## src/rtl/comparator_seq_param_if.sv

```systemverilog
// Operand/result handshake bundle for the sequential comparator.
// master = producer/consumer side, slave = comparator side.
interface comparator_seq_param_if #(
    parameter int WIDTH = 32
);
    logic             in_valid;
    logic             in_ready;
    logic [WIDTH-1:0] a;
    logic [WIDTH-1:0] b;
    logic             signed_mode;
    logic             out_valid;
    logic             out_ready;
    logic             gr;
    logic             lt;
    logic             eq;
    logic             busy;

    modport master (
        output in_valid, a, b, signed_mode, out_ready,
        input  in_ready, out_valid, gr, lt, eq, busy
    );

    modport slave (
        input  in_valid, a, b, signed_mode, out_ready,
        output in_ready, out_valid, gr, lt, eq, busy
    );
endinterface

```

## src/rtl/comparator_seq_param.sv

```systemverilog
// Chunk-serial magnitude comparator, MSB chunk first, early exit on
// the first differing chunk. Signed mode biases the MSB and compares unsigned.
module comparator_seq_param #(
    parameter int WIDTH = 32,
    parameter int CHUNK = 4
) (
    input logic                    clk,
    input logic                    rst,
    comparator_seq_param_if.slave  bus
);
    localparam int NCH = WIDTH / CHUNK;
    localparam int KW  = (NCH > 1) ? $clog2(NCH) : 1;
    localparam logic [KW-1:0]    LAST = KW'(NCH - 1);
    localparam logic [WIDTH-1:0] MSB  = WIDTH'(1) << (WIDTH - 1);

    if (WIDTH < 1 || CHUNK < 1 || (WIDTH % CHUNK) != 0) begin : g_param_err
        $error("comparator_seq_param: WIDTH must be a multiple of CHUNK");
    end

    typedef enum logic [1:0] {
        IDLE,
        RUN,
        DONE
    } state_e;

    state_e           state_q, state_d;
    logic [WIDTH-1:0] a_q, a_d;
    logic [WIDTH-1:0] b_q, b_d;
    logic [KW-1:0]    k_q, k_d;
    logic             gr_q, gr_d;
    logic             lt_q, lt_d;
    logic             eq_q, eq_d;
    logic             out_valid_q, out_valid_d;

    logic [CHUNK-1:0] a_top;
    logic [CHUNK-1:0] b_top;

    assign a_top = a_q[WIDTH-1 -: CHUNK];
    assign b_top = b_q[WIDTH-1 -: CHUNK];

    always_comb begin
        state_d     = state_q;
        a_d         = a_q;
        b_d         = b_q;
        k_d         = k_q;
        gr_d        = gr_q;
        lt_d        = lt_q;
        eq_d        = eq_q;
        out_valid_d = out_valid_q;
        case (state_q)
            IDLE: begin
                if (bus.in_valid) begin
                    a_d     = bus.a ^ (bus.signed_mode ? MSB : '0);
                    b_d     = bus.b ^ (bus.signed_mode ? MSB : '0);
                    k_d     = '0;
                    state_d = RUN;
                end
            end
            RUN: begin
                if (a_top != b_top) begin
                    gr_d        = a_top > b_top;
                    lt_d        = a_top < b_top;
                    eq_d        = 1'b0;
                    out_valid_d = 1'b1;
                    state_d     = DONE;
                end else if (k_q == LAST) begin
                    gr_d        = 1'b0;
                    lt_d        = 1'b0;
                    eq_d        = 1'b1;
                    out_valid_d = 1'b1;
                    state_d     = DONE;
                end else begin
                    a_d = a_q << CHUNK;
                    b_d = b_q << CHUNK;
                    k_d = k_q + KW'(1);
                end
            end
            DONE: begin
                if (bus.out_ready) begin
                    gr_d        = 1'b0;
                    lt_d        = 1'b0;
                    eq_d        = 1'b0;
                    out_valid_d = 1'b0;
                    state_d     = IDLE;
                end
            end
            default: state_d = IDLE;
        endcase
    end

    always_ff @(posedge clk) begin
        if (rst) begin
            state_q     <= IDLE;
            a_q         <= '0;
            b_q         <= '0;
            k_q         <= '0;
            gr_q        <= 1'b0;
            lt_q        <= 1'b0;
            eq_q        <= 1'b0;
            out_valid_q <= 1'b0;
        end else begin
            state_q     <= state_d;
            a_q         <= a_d;
            b_q         <= b_d;
            k_q         <= k_d;
            gr_q        <= gr_d;
            lt_q        <= lt_d;
            eq_q        <= eq_d;
            out_valid_q <= out_valid_d;
        end
    end

    // in_ready is gated by rst so nothing is taken while reset is held
    assign bus.in_ready  = (state_q == IDLE) && !rst;
    assign bus.busy      = (state_q == RUN);
    assign bus.out_valid = out_valid_q;
    assign bus.gr        = gr_q;
    assign bus.lt        = lt_q;
    assign bus.eq        = eq_q;
endmodule

```

## src/flat_wrapper.sv

```systemverilog
// flat-port wrapper written by rule: the top's interface ports become plain ports
module comparator_seq_param_flat 
#(
    parameter int WIDTH = 32,
    parameter int CHUNK = 4
)
  (clk, rst, bus_in_valid, bus_a, bus_b, bus_signed_mode, bus_out_ready, bus_in_ready, bus_out_valid, bus_gr, bus_lt, bus_eq, bus_busy);
  comparator_seq_param_if #(.WIDTH(WIDTH)) bus_i ();
  input logic clk;
  input logic rst;
  input wire logic [$bits(bus_i.in_valid)-1:0] bus_in_valid;
  input wire logic [$bits(bus_i.a)-1:0] bus_a;
  input wire logic [$bits(bus_i.b)-1:0] bus_b;
  input wire logic [$bits(bus_i.signed_mode)-1:0] bus_signed_mode;
  input wire logic [$bits(bus_i.out_ready)-1:0] bus_out_ready;
  output wire logic [$bits(bus_i.in_ready)-1:0] bus_in_ready;
  output wire logic [$bits(bus_i.out_valid)-1:0] bus_out_valid;
  output wire logic [$bits(bus_i.gr)-1:0] bus_gr;
  output wire logic [$bits(bus_i.lt)-1:0] bus_lt;
  output wire logic [$bits(bus_i.eq)-1:0] bus_eq;
  output wire logic [$bits(bus_i.busy)-1:0] bus_busy;
  assign bus_i.in_valid = bus_in_valid;
  assign bus_i.a = bus_a;
  assign bus_i.b = bus_b;
  assign bus_i.signed_mode = bus_signed_mode;
  assign bus_i.out_ready = bus_out_ready;
  assign bus_in_ready = bus_i.in_ready;
  assign bus_out_valid = bus_i.out_valid;
  assign bus_gr = bus_i.gr;
  assign bus_lt = bus_i.lt;
  assign bus_eq = bus_i.eq;
  assign bus_busy = bus_i.busy;
  comparator_seq_param #(.WIDTH(WIDTH), .CHUNK(CHUNK)) u_core (.clk(clk), .rst(rst), .bus(bus_i));
endmodule
```

## config.mk

```make
export PLATFORM = asap7
export DESIGN_NAME = comparator_seq_param_flat
export DESIGN_NICKNAME = d
export VERILOG_FILES = /design/src/rtl/comparator_seq_param_if.sv /design/src/rtl/comparator_seq_param.sv /design/src/flat_wrapper.sv
export SDC_FILE = /design/constraint.sdc
export NUM_CORES = 1
export LEC_CHECK = 0
export BUFFER_PORTS_ARGS = -buffer_cell BUFx2_ASAP7_75t_R
export CAP_MARGIN = 10
export CORE_MARGIN = 1.2
export CORE_UTILIZATION = 35
export CORNER = TC
export CTS_BUF_LIST = BUFx16f_ASAP7_75t_R
export CTS_CLUSTER_DIAMETER = 5
export DETAILED_ROUTE_END_ITERATION = 6
export PLACE_DENSITY = 0.62
export SLEW_MARGIN = 40
export SYNTH_ARGS = -nofsm -noshare
export SYNTH_HDL_FRONTEND = slang
export SYNTH_SLANG_ARGS = --single-unit
```

## constraint.sdc

```tcl
# times in ps, capacitances in fF
create_clock -name clk -period 480 [get_ports clk]
set_clock_uncertainty 15 [all_clocks]
set_input_delay 96 -clock clk [delete_from_list [all_inputs] [get_ports clk]]
set_output_delay 96 -clock clk [all_outputs]
set_load 10 [all_outputs]
```

# After elaboration in Yosys (flattened, before gate mapping)
# Cells that the tools add are included.
[op_classes] addsub=1 n_lt_le_gt_ge=2 n_eq_ne=9 n_mux=29 n_bitwise=2 n_reduce_logical=8
[ops] operator="32-bit two-way mux" count=7
[ops] operator="32-bit one-hot mux with 2 select lines" count=2
[ops] operator="32-bit XOR" count=2
[ops] operator="3-bit two-way mux" count=3
[ops] operator="2-bit two-way mux" count=4
[ops] operator="2-bit != test (second input constant)" count=4
[ops] operator="1-bit one-hot mux with 2 select lines" count=4
[ops] operator="1-bit two-way mux" count=7
[ops] operator="2-bit one-hot mux with 3 select lines" count=1
[ops] operator="3-bit one-hot mux with 2 select lines" count=1
[ops] operator="3-bit AND reduction" count=2
[ops] operator="4-bit greater-than comparator" count=1
[ops] operator="4-bit less-than comparator" count=1
[ops] operator="4-bit != test" count=1
[ops] operator="4-bit AND reduction" count=1
[ops] operator="2-bit nonzero test" count=2
[ops] operator="3-bit by 1-bit adder with 3-bit output (second input constant)" count=1
[ops] operator="3-bit == test (second input constant)" count=1
[ops] operator="3-bit by 1-bit != test with 1-bit output (second input constant)" count=1
[ops] operator="2-bit by 1-bit == test with 1-bit output (second input constant)" count=1
[ops] operator="2-bit == test (second input constant)" count=1
[ops] operator="2-bit zero test" count=1
[ops] operator="1-bit logical AND" count=1
[ops] operator="1-bit zero test" count=1
[totals] reg_bits=73 input_bits=69

# Logic depth before layout (Yosys ltp)
# Gate-level depths: netlist (run 1).
[depth] ltp_word=4 mapped_depth=8

# Least setup slack after synthesis (run 1)
# OpenSTA, ideal clock, no wires.
[synth_timing] path_type="input to output" from="input rst" to="output bus_in_ready" arrival_ps=243.0 required_ps=369.0 path_slack_ps=126.0 stages=4 path_buffers=2 cell_sequence="BUFx2 INVx1 BUFx2 AND3x1"
[synth_between] elab_chain_len=2
[synth_rtl] element="start, declared" line_no="flat_wrapper.sv:10" rtl="input logic rst;"
[synth_rtl] element="1-bit zero test" line_no="comparator_seq_param.sv:114" rtl="assign bus.in_ready = (state_q == IDLE) && !rst;"
[synth_rtl] element="1-bit logical AND" line_no="comparator_seq_param.sv:114"
[synth_rtl] element="end, declared" line_no="flat_wrapper.sv:16" rtl="output wire logic [$bits(bus_i.in_ready)-1:0] bus_in_ready;"
# No other way between the ends.

# Final worst setup path (run 1)
[layout_timing] from="register u_core.state_q[0]" to="output bus_busy"
[layout_between] elab_chain_len=1
[layout_rtl] element="start, declared" line_no="comparator_seq_param.sv:26" rtl="state_e state_q, state_d;"
[layout_rtl] element="start signal, assigned" line_no="comparator_seq_param.sv:102" rtl="state_q <= state_d;"
[layout_rtl] element="2-bit by 1-bit == test with 1-bit output" line_no="comparator_seq_param.sv:115" rtl="assign bus.busy = (state_q == RUN);"
[layout_rtl] element="end, declared" line_no="flat_wrapper.sv:21" rtl="output wire logic [$bits(bus_i.busy)-1:0] bus_busy;"
# No other way between the ends.

==> key figures, run 1 <==
Global routing
  • Number of global-route vias before repair: 3451
  • Pin count of the biggest net entering global routing: 122
  • GRT Util Overall: 5.57%
  • First-pass GRT wire length: 1650 um
  • GR Overflow Total: 0

Finish
  • FF/Latch Area: about 21 um2
  • Layout Nets: 495
  • Filler cells: 762
  • Share of cells above drive strength 1: 39.2%
  • Multi-input logic area: 29.1 um2
  • Antenna fix cells: 0
  • Fin area: about 64 um2
  • Final core occ: 42.8%
  • Commonest cells after routing, fill and taps aside: BUFx2, DFFHQNx1, NAND2x1
  • Post-synthesis to final-layout area growth: 18.5%

Detailed routing
  • Via count: 3606
  • Post-route ant nets: 0
  • Drt drc: 0
  • WL M3: 451 um
  • DRT Pass-1 Iters: 3
  • WL M4: 57 um
  • Drt via density: 6.95
  • Avg WL per Cell: 1.96 um
  • First-iteration detailed-routing DRC count: roughly 160
  • Wl on M2: 466 um
  • Post-Route WL: approximately 1000 um

Synth
  • Netlist cell types: 29
  • Ys async rst share: 0%
  • Simple-gate share of the synthesized area: roughly 16%
  • Synth warnings: 1
  • Synth Cell Area: 54.2 um2
  • Compound-Gate Fraction of Synth Area: roughly 36%
  • Adder-Cell Fraction of Synth Area: 0%
  • Flops & latches, synth: 73
  • Mean Syn Cell Area: 0.147 um2
  • Post-synth top flop: DFFHQNx1
  • Post-synthesis xor/xnor area fraction: between 1.5 and 2%
  • Largest family of logic cells by synthesized area: compound AO/OA/AOI/OAI gates
  • Gate Count Post-Synth: 369
  • Seq/Total Area, Yosys: 39.3%
  • Syn_nets: 438

Die
  • Die H: around 15 um
  • Starting Density: 36.1%
  • Cell row count: 45
  • Die area: 220 um2
  • Core area: about 150 um2
  • Die width: 14.8 um
  • # IOs: between 70 and 80

Power
  • PnR Total Power: 592 uW
  • IR drop worst, VDD: 2.40 mV
  • Pwr dens: 9210 nW/um2
  • Leakage power: 50.0 nW

Status
  • Status: completed

Clock network
  • Setup bufs post-CTS: 0
  • CTS tree: done
  • Later-pin clock latency in the skew report: 47 ps
  • Max clock buf depth: 2
  • Post-cts resize count: 0
  • Hold_buf cts: 0
  • Clk pin slew, worst setup/hold paths: 11 ps
  • CTS H-tree depth: 3
  • Root Driver: BUFx16f
  • CTS Sinks: 73
  • Num CTS Buffers: 9

Worst setup path
  • Crit path capture type: output pin
  • CP Launch Type: flop
  • Worst path max stage delay: 69 ps
  • Crit path cell chain: INVx1 -> NAND2x1 -> INVx1 -> BUFx2
  • Worst Path Arrival: ~260 ps
  • CP max stage cell: DFFHQNx1
  • Setup CP Type: reg -> out
  • Required @ worst endpoint: 369 ps
  • Crit Path Max Fanout: 8
  • Crit path top cell by count: INVx1

STA
  • Hold Violations, Final: 0
  • Final setup vio count: 0
  • Setup repair after global routing missed its margin: false
  • TNS Setup: 0 ps
  • Highest clock rate: about 2700 MHz
  • Max-Slew Margin vs Limit: a little under three fifths
  • Slew Viols, Final: 0
  • Fin crit period: 370 ps
  • Worst Max-Slew Pin Slew: 138 ps
  • Worst setup margin: 110 ps
  • Period utilization: between 70 and 80%

Flow run
  • Max-cap viol count: 0

Placed design
  • Post-DP HPWL: 676 um
  • Post-placement cell area: about 60 um2
  • Gpl congestion: between 0.5 and 0.6
  • Post-place setup slack: 109 ps
  • # port buffers: 74

Min path
  • Tightest Hold Check Type: reg -> reg
## final cells by class
class	instances	area share, %
Clock inverter	5	0.476
Tap cell	90	4.08
Timing Repair Buffer	83	11.3
Clock buffer	9	4.49
Multi-Input combinational cell	242	45.3
Sequential cell	73	33.1
Inverter	17	1.16
## per-stage QoR
| step | cells | hold slack, ps |
|---|---|---|
| after detailed placement | 501 | 41.9 |
| after CTS | 515 | 42.9 |
| final | 519 | 42.1 |
| after floorplan | 369 | 40.4 |
| after global routing | 519 | 45.1 |
| after global placement | 501 | 42.1 |
## sequential cells by signal, indices dropped and copies added (netlist names)
register / cells
u_core.bus.lt: 1
u_core.bus.out_valid: 1
u_core.bus.gr: 1
u_core.k_q: 3
u_core.bus.eq: 1
u_core.state_q: 2
u_core.a_q: 32
u_core.b_q: 32
## layer usage
metal | part of all wire, % | up-vias | GRT usage (%)
M7 | 0 | - | 0
M6 | 0 | 0 | 0
M5 | 4.2 | 0 | 2.19
M4 | 5.6 | 48 | 1.70
M3 | 44 | 145 | 9.66
M2 | 46 | 1956 | 13.8
M1 | - | 1457 | -
## cells in the mapped netlist, types with 2 or more instances
| cell type | n | area share, % |
|---|---|---|
| NAND2x1 | 59 | 9.5 |
| XNOR2x1 | 4 | 1.3 |
| OA21x2 | 3 | 0.56 |
| NOR2x1 | 12 | 1.9 |
| BUFx3 | 6 | 0.97 |
| OA211x2 | 57 | 12 |
| INVx1 | 17 | 1.4 |
| OR3x1 | 7 | 1.1 |
| AO21x1 | 10 | 1.6 |
| AND2x2 | 5 | 0.81 |
| AND4x1 | 10 | 1.9 |
| BUFx2 | 29 | 3.9 |
| AO221x1 | 2 | 0.54 |
| XOR2x2 | 2 | 0.59 |
| AOI21x1 | 2 | 0.43 |
| AND3x1 | 4 | 0.65 |
| AOI211x1 | 56 | 18 |
| DFFHQNx1 | 73 | 39 |
## cell families after synthesis
kind of cell	count (synthesis)
XOR/XNOR	6
buffers and inverters	54
AND/OR/NAND/NOR	98
flip-flops	73
AO/OA/AOI/OAI	138
## critical path: cells and delay by family, from the launching register on
kind,cells,cell delay (ps)
buf+inv,3,122
flops,1,69
simple gates,1,18
## worst paths after layout
kind,from,end,slack [ps],depth (start not counted)
setup reg to reg,u_core.a_q[31]$_SDFFE_PP0P_,u_core.a_q[6]$_SDFFE_PP0P_,127,7
setup / recovery,u_core.state_q[0]$_SDFFE_PP0P_,bus_busy,110,4
hold reg to reg,u_core.a_q[26]$_SDFFE_PP0P_,u_core.a_q[26]$_SDFFE_PP0P_,42,1
hold / removal,u_core.a_q[26]$_SDFFE_PP0P_,u_core.a_q[26]$_SDFFE_PP0P_,42,1
## power breakdown
part | total, mW | leakage, nW | internal [mW] | switching (mW)
clock | 0.206 | 4.89 | 0.131 | 0.0751
combinational | 0.144 | 28.6 | 0.0673 | 0.0768
sequential | 0.242 | 16.5 | 0.223 | 0.0187
(Power assumes the default switching activity.)
==> run 2, diff against run 1 <==
- ABC_AREA: not set -> 1
- PLACE_DENSITY: 0.62 -> 0.61
- clock period: 480 -> 360 ps (I/O delays scaled with it)
==> run 2 against run 1 <==
Against the previous run:
- cell count increased by 30%
- via count grew 11%
- clock power is 56% higher
- count of clock-buffer cells in the layout is 2 higher
- wire length is 12% higher
- flip-flop and latch count unchanged
- critical endpoint is now u_core.a_q[9]$_SDFFE_PP0P_
- register-to-register slack got worse by 100 ps
- sequential power up 33%
- worst hold slack got worse by 0.76 ps
- power is 57% higher
- non-clock buffer count unchanged
- first-iteration DRC count is 38% lower
==> key figures, run 2 <==
Die
  • Die width: 16.0 um (was 14.8 um)
  • Starting Density: 36.2% (was 36.1%)
  • Core area: 179 um2 (was 150 um2)
  • Cell row count: 49 (was 45)
  • # IOs: 75 (unchanged)
  • Die area: 257 um2 (was 220 um2)
  • Die H: 16.0 um (was 14.8 um)

Global routing
  • Pin count of the biggest net entering global routing: 67 (was 122)
  • First-pass GRT wire length: 1920 um (was 1650 um)
  • GRT Util Overall: 5.69% (was 5.57%)
  • GR Overflow Total: 0 (unchanged)
  • Number of global-route vias before repair: 4031 (was 3451)

Finish
  • Share of cells above drive strength 1: 35.2% (was 39.2%)
  • Regs by FF count: u_core.a_q: 32 flops, u_core.b_q: 32 flops, u_core.k_q: 3 flops (unchanged)
  • Multi-input logic area: 38.3 um2 (was 29.1 um2)
  • Post-synthesis to final-layout area growth: 13.8% (was 18.5%)
  • Layout Nets: 641 (was 495)
  • Filler cells: 901 (was 762)
  • FF/Latch Area: 21.3 um2 (unchanged)
  • Commonest cells after routing, fill and taps aside: NOR2x1, OAI21x1, BUFx2 (was BUFx2, DFFHQNx1, NAND2x1)
  • Antenna fix cells: 0 (unchanged)
  • Most common cell after layout, fill and taps aside: NOR2x1

Detailed routing
  • DRT Pass-1 Iters: 3 (unchanged)
  • Avg WL per Cell: 1.69 um (was 1.96 um)
  • Post-Route WL: 1140 um (was 1020 um)
  • Via count: 3996 (was 3606)
  • First-iteration detailed-routing DRC count: 97 (was 157)
  • Post-route ant nets: 0 (unchanged)
  • Drt via density: 5.92 (was 6.95)
  • Drt drc: 0 (unchanged)

Synth
  • Flops & latches, synth: 73 (unchanged)
  • Ys async rst share: 0% (unchanged)
  • Netlist cell types: 23 (was 29)
  • Post-synth top cells: NOR2x1, OAI21x1, DFFHQNx1 (was DFFHQNx1, NAND2x1, OA211x2)
  • Top-area cell type share of the netlist area: 32.8% (was 39.3%)
  • Gate Count Post-Synth: 514 (was 369)
  • Synth Cell Area: 64.9 um2 (was 54.2 um2)
  • Synth top area cells: DFFHQNx1, NOR2x1, OAI21x1 (was DFFHQNx1, AOI211x1, OA211x2)
  • Post-synth top flop: DFFHQNx1 (unchanged)
  • Seq/Total Area, Yosys: 32.8% (was 39.3%)
  • Syn_nets: 583 (was 438)
  • Mean Syn Cell Area: 0.126 um2 (was 0.147 um2)
  • Most common cell in the synthesized netlist: NOR2x1 (was DFFHQNx1)
  • Largest area contributor in the netlist: DFFHQNx1 (unchanged)
  • Synth warnings: 1 (unchanged)

Clock network
  • Setup bufs post-CTS: 0 (unchanged)
  • CTS tree: done (unchanged)
  • Post-cts resize count: 0 (unchanged)
  • Root Driver: BUFx16f (unchanged)
  • Clk pin slew, worst setup/hold paths: 11 ps (about the same)
  • Num CTS Buffers: 9 (unchanged)
  • CTS H-tree depth: 3 (unchanged)
  • CTS Sinks: 73 (unchanged)
  • Hold_buf cts: 0 (unchanged)
  • Max clock buf depth: 2 (unchanged)
  • Later-pin clock latency in the skew report: 48 ps (was 47 ps)

Power
  • PnR Total Power: 930 uW (was 592 uW)
  • Pwr dens: 12600 nW/um2 (was 9210 nW/um2)
  • Leakage power: 59.2 nW (was 50.0 nW)
  • IR drop worst, VDD: 4.59 mV (was 2.40 mV)

STA
  • TNS Setup: 0 ps (unchanged)
  • Worst Max-Slew Pin Slew: 171 ps (was 138 ps)
  • Hold Violations, Final: 0 (unchanged)
  • Setup repair after global routing missed its margin: false (unchanged)
  • Slew Viols, Final: 0 (unchanged)
  • Fin crit period: 336 ps
  • Period utilization: 93.3%
  • Final setup vio count: 0 (unchanged)
  • Max-Slew Margin vs Limit: 46.4% (was 56.9%)
  • Highest clock rate: 2980 MHz

Min path
  • HP Start: u_core.k_q[2]$_SDFFE_PP0P_ (was u_core.a_q[26]$_SDFFE_PP0P_)
  • Worst Hold Path Cells: 1 (unchanged)
  • Tightest Hold Check Type: reg -> reg (unchanged)
  • WHS Endpoint: u_core.k_q[2]$_SDFFE_PP0P_ (was u_core.a_q[26]$_SDFFE_PP0P_)

Worst setup path
  • R2R setup slack: 24 ps (was 127 ps)
  • Worst r2r src: u_core.state_q[1]$_SDFFE_PP0P_ (was u_core.a_q[31]$_SDFFE_PP0P_)
  • Crit Path Max Fanout: 66 (was 8)
  • Setup CP Type: reg -> reg (was reg -> out)
  • Worst path max stage delay: 56 ps (was 69 ps)
  • Worst Path Arrival: 353 ps (was 259 ps)
  • Crit path capture type: flop (was output pin)
  • R2R depth: 8 (was 7)
  • CP max stage cell: DFFHQNx1 (unchanged)
  • Required @ worst endpoint: 377 ps (was 369 ps)
  • CP Launch Type: flop (unchanged)
  • Crit path cell chain: INVx1 -> NOR2x2 -> OAI21x1 -> INVx2 -> AOI21x1 -> BUFx6f -> AND2x2 -> NOR2x1 (was INVx1 -> NAND2x1 -> INVx1 -> BUFx2)
  • Reg2reg end: u_core.a_q[9]$_SDFFE_PP0P_ (was u_core.a_q[6]$_SDFFE_PP0P_)

Placed design
  • Gpl congestion: 0.517 (was 0.530)
  • Post-DP HPWL: 838 um (was 676 um)
  • # port buffers: 74 (unchanged)

Status
  • Status: completed (unchanged)

Flow run
  • Max-cap viol count: 0 (unchanged)
run 2: changes by cell type after synthesis, sizes merged, moves of 13 or more:
cell	before	now
OAI21	1	75
AOI21	2	15
NAND2	59	19
AOI211	56	0
OA211	57	1
NOR2	12	122
AND2	5	73
AO21	11	58
run 2: metal layers:
layer,global-route usage [%],vias to the layer above,wire length [um]
M1,-,1747,-
M2,12.7,2075,480
M3,10.8,121,528
M4,2.12,53,77
M5,2.21,0,55
M6,0,0,0
M7,0,-,0
run 2: logic make-up after synthesis:
group / synth area share [%]
flops: 32.8
compound gates: 24.5
simple gates: 31.9
xor+xnor: 2.56
buf+inv: 8.26
run 2: how the worst max path moves through the flow:
| stage | startpoint | end | cells after the start |
|---|---|---|---|
| after floorplan | rst | bus_in_ready | 4 |
| after global placement | u_core.state_q[1]$_SDFFE_PP0P_ | u_core.a_q[6]$_SDFFE_PP0P_ | 8 |
| after detailed placement | u_core.state_q[1]$_SDFFE_PP0P_ | u_core.a_q[6]$_SDFFE_PP0P_ | 8 |
| after CTS | u_core.state_q[1]$_SDFFE_PP0P_ | u_core.a_q[13]$_SDFFE_PP0P_ | 8 |
| after global routing | u_core.state_q[1]$_SDFFE_PP0P_ | u_core.a_q[9]$_SDFFE_PP0P_ | 8 |
| final | u_core.state_q[1]$_SDFFE_PP0P_ | u_core.a_q[9]$_SDFFE_PP0P_ | 8 |
run 2: final cells by class:
| type | count | share of cell area [%] |
|---|---|---|
| Multi-Input combinational cell | 379 | 51.8 |
| Clock buffer | 11 | 4.78 |
| Inverter | 26 | 1.68 |
| Timing Repair Buffer | 83 | 8.68 |
| Clock inverter | 5 | 0.395 |
| Tap cell | 98 | 3.87 |
| Sequential cell | 73 | 28.8 |
run 2: critical path: cells and delay by family (launching register included):
kind / cells / cell delay (ps)
simple gates: 3 / 86
flops: 1 / 56
buf+inv: 3 / 89
compound gates: 2 / 53
run 2: power by group:
part / internal (mW) / switching [mW] / total, mW
sequential: 0.295 / 0.0255 / 0.321
combinational: 0.129 / 0.159 / 0.288
clock: 0.212 / 0.109 / 0.321
run 2: metrics by stage:
step / instance area [um2] / worst slack (ps) / std cells / hold WS, ps / utilization (%)
detailed placement: 70.1 / 30.0 / 659 / 41.5 / 39.1
global route: 73.9 / 8.08 / 675 / 44.0 / 41.2
global placement: 70.1 / 35.9 / 659 / 42.2 / 39.1
finish: 73.9 / 24.0 / 675 / 41.3 / 41.2
floorplan: 64.9 / 36.0 / 514 / 39.5 / -
CTS: 73.9 / 28.5 / 675 / 41.6 / 41.2
==> run 3, diff against run 2 <==
- clock period: 360 -> 400 ps (I/O delays scaled with it)
==> run 3 against run 2 <==
Against the previous run:
- global-route usage is 0.22 points lower
- power is 11% lower
- via count is 2.1% higher
- critical path depth stayed put
- highest routed layer unchanged
- critical endpoint is now u_core.b_q[13]$_SDFFE_PP0P_
- sequential power is 10% lower
- setup slack better by 22 ps
- flip-flop and latch count stayed put
- combinational power is 9.4% lower
- cell count is 0.30% lower
- clock power is 15% lower
==> key figures, run 3 (synthesis results as in run 2) <==
Status
  • Status: completed (unchanged)

STA
  • Setup repair after global routing missed its margin: false (unchanged)
  • Worst Max-Slew Pin Slew: 173 ps (was 171 ps)
  • Final setup vio count: 0 (unchanged)
  • Highest clock rate: 2820 MHz (was 2980 MHz)
  • Period utilization: 88.6% (was 93.3%)
  • Worst setup margin: 45.7 ps (was 24.0 ps)
  • WHS: 41.2 ps (was 41.3 ps)
  • Max-Slew Margin vs Limit: 46.0% (was 46.4%)
  • Slew Viols, Final: 0 (unchanged)
  • Hold Violations, Final: 0 (unchanged)
  • TNS Setup: 0 ps (unchanged)
  • Fin crit period: 354 ps (was 336 ps)

Detailed routing
  • Drt drc: 0 (unchanged)
  • Drt via density: 6.06 (was 5.92)
  • DRT Pass-1 Iters: 2 (was 3)
  • Post-Route WL: 1130 um (was 1140 um)
  • Post-route ant nets: 0 (unchanged)
  • Avg WL per Cell: 1.68 um (was 1.69 um)
  • Via count: 4079 (was 3996)
  • First-iteration detailed-routing DRC count: 82 (was 97)

Clock network
  • Post-cts resize count: 0 (unchanged)
  • CTS H-tree depth: 3 (unchanged)
  • Later-pin clock latency in the skew report: 47 ps (was 48 ps)
  • Setup bufs post-CTS: 0 (unchanged)
  • Hold_buf cts: 0 (unchanged)
  • Root Driver: BUFx16f (unchanged)
  • CTS Sinks: 73 (unchanged)
  • Clk pin slew, worst setup/hold paths: 11 ps (about the same)
  • Max clock buf depth: 2 (unchanged)
  • Num CTS Buffers: 9 (unchanged)
  • CTS tree: done (unchanged)

Finish
  • Layout Nets: 639 (was 641)
  • Regs by FF count: u_core.a_q: 32 flops, u_core.b_q: 32 flops, u_core.k_q: 3 flops (unchanged)
  • Antenna fix cells: 0 (unchanged)
  • Most common cell after layout, fill and taps aside: NOR2x1 (unchanged)
  • Multi-input logic area: 38.3 um2 (unchanged)
  • Final core occ: 41.1% (was 41.2%)
  • FF/Latch Area: 21.3 um2 (unchanged)
  • Post-route insts no fill: 673 (was 675)
  • Filler cells: 890 (was 901)
  • Post-synthesis to final-layout area growth: 13.5% (was 13.8%)
  • Commonest cells after routing, fill and taps aside: NOR2x1, OAI21x1, BUFx2 (unchanged)
  • Fin area: 73.7 um2 (was 73.9 um2)
  • Share of cells above drive strength 1: 35.1% (was 35.2%)

Die
  • Starting Density: 36.2% (unchanged)
  • Die width: 16.0 um (unchanged)
  • Core area: 179 um2 (unchanged)
  • Die H: 16.0 um (unchanged)
  • Die area: 257 um2 (unchanged)
  • # IOs: 75 (unchanged)
  • Cell row count: 49 (unchanged)

Worst setup path
  • Required @ worst endpoint: 418 ps (was 377 ps)
  • Worst path max stage delay: 57 ps (was 56 ps)
  • Crit Path Max Fanout: 109 (was 66)
  • Worst Path Arrival: 373 ps (was 353 ps)
  • Crit path capture type: flop (unchanged)
  • R2R depth: 8 (unchanged)
  • R2R setup slack: 46 ps (was 24 ps)
  • CP max stage cell: DFFHQNx1 (unchanged)
  • CP Launch Type: flop (unchanged)
  • Crit path top cell by count: NOR2x2
  • Crit path cell chain: INVx1 -> NOR2x2 -> OAI21x1 -> INVx2 -> AOI21x1 -> BUFx10 -> AND2x2 -> NOR2x2 (was INVx1 -> NOR2x2 -> OAI21x1 -> INVx2 -> AOI21x1 -> BUFx6f -> AND2x2 -> NOR2x1)
  • Setup CP Type: reg -> reg (unchanged)

Global routing
  • Pin count of the biggest net entering global routing: 110 (was 67)
  • First-pass GRT wire length: 1850 um (was 1920 um)
  • GRT Util Overall: 5.47% (was 5.69%)
  • GR Overflow Total: 0 (unchanged)
  • Number of global-route vias before repair: 3942 (was 4031)

Power
  • Pwr dens: 11200 nW/um2 (was 12600 nW/um2)
  • IR drop worst, VDD: 4.53 mV (was 4.59 mV)
  • PnR Total Power: 823 uW (was 930 uW)
  • Leakage power: 59.0 nW (was 59.2 nW)

Placed design
  • # port buffers: 74 (unchanged)
  • Placed insts: 657 (was 659)
  • Gpl congestion: 0.510 (was 0.517)
  • Post-place setup slack: 57.1 ps (was 30.0 ps)
  • Post-DP HPWL: 822 um (was 838 um)
  • Post-placement cell area: 70.1 um2 (unchanged)

Min path
  • Tightest Hold Check Type: reg -> reg (unchanged)
  • Worst Hold Path Cells: 1 (unchanged)

Flow run
  • Max-cap viol count: 0 (unchanged)
-- run 3: routing by layer --
layer / GRT usage, % / share of wire (%) / wire [um]
M4: 2.14 / 6.4 / 73
M7: 0 / 0 / 0
M3: 10.4 / 46 / 527
M2: 12.2 / 43 / 485
M6: 0 / 0 / 0
M5: 1.91 / 4.2 / 48
-- run 3: where the power goes --
part	internal [mW]	total, mW	leakage [nW]	switching, mW
logic	0.118	0.261	37.1	0.143
registers	0.266	0.289	16.5	0.0228
clock network	0.175	0.274	5.47	0.0984
-- run 3: area by class of cell --
cell class	count	area share [%]
repair buffers	81	8.71
clock inverters	6	0.515
well taps	98	3.88
inverters	26	1.68
flip-flops and latches	73	28.9
multi-input cells	379	52.0
clock buffers	10	4.35
-- run 3: path summary, 6_finish.rpt --
check                                       from                           to
setup reg to reg  u_core.state_q[1]$_SDFFE_PP0P_  u_core.b_q[13]$_SDFFE_PP0P_
setup / recovery  u_core.state_q[1]$_SDFFE_PP0P_  u_core.b_q[13]$_SDFFE_PP0P_
hold / removal        u_core.k_q[2]$_SDFFE_PP0P_   u_core.k_q[2]$_SDFFE_PP0P_
hold reg to reg       u_core.k_q[2]$_SDFFE_PP0P_   u_core.k_q[2]$_SDFFE_PP0P_
-- run 3: critical path: cells and delay by family (launching register included) --
kind | cells | cell delay [ps]
simple gates | 3 | 95
compound gates | 2 | 51
buf+inv | 3 | 84
flops | 1 | 57
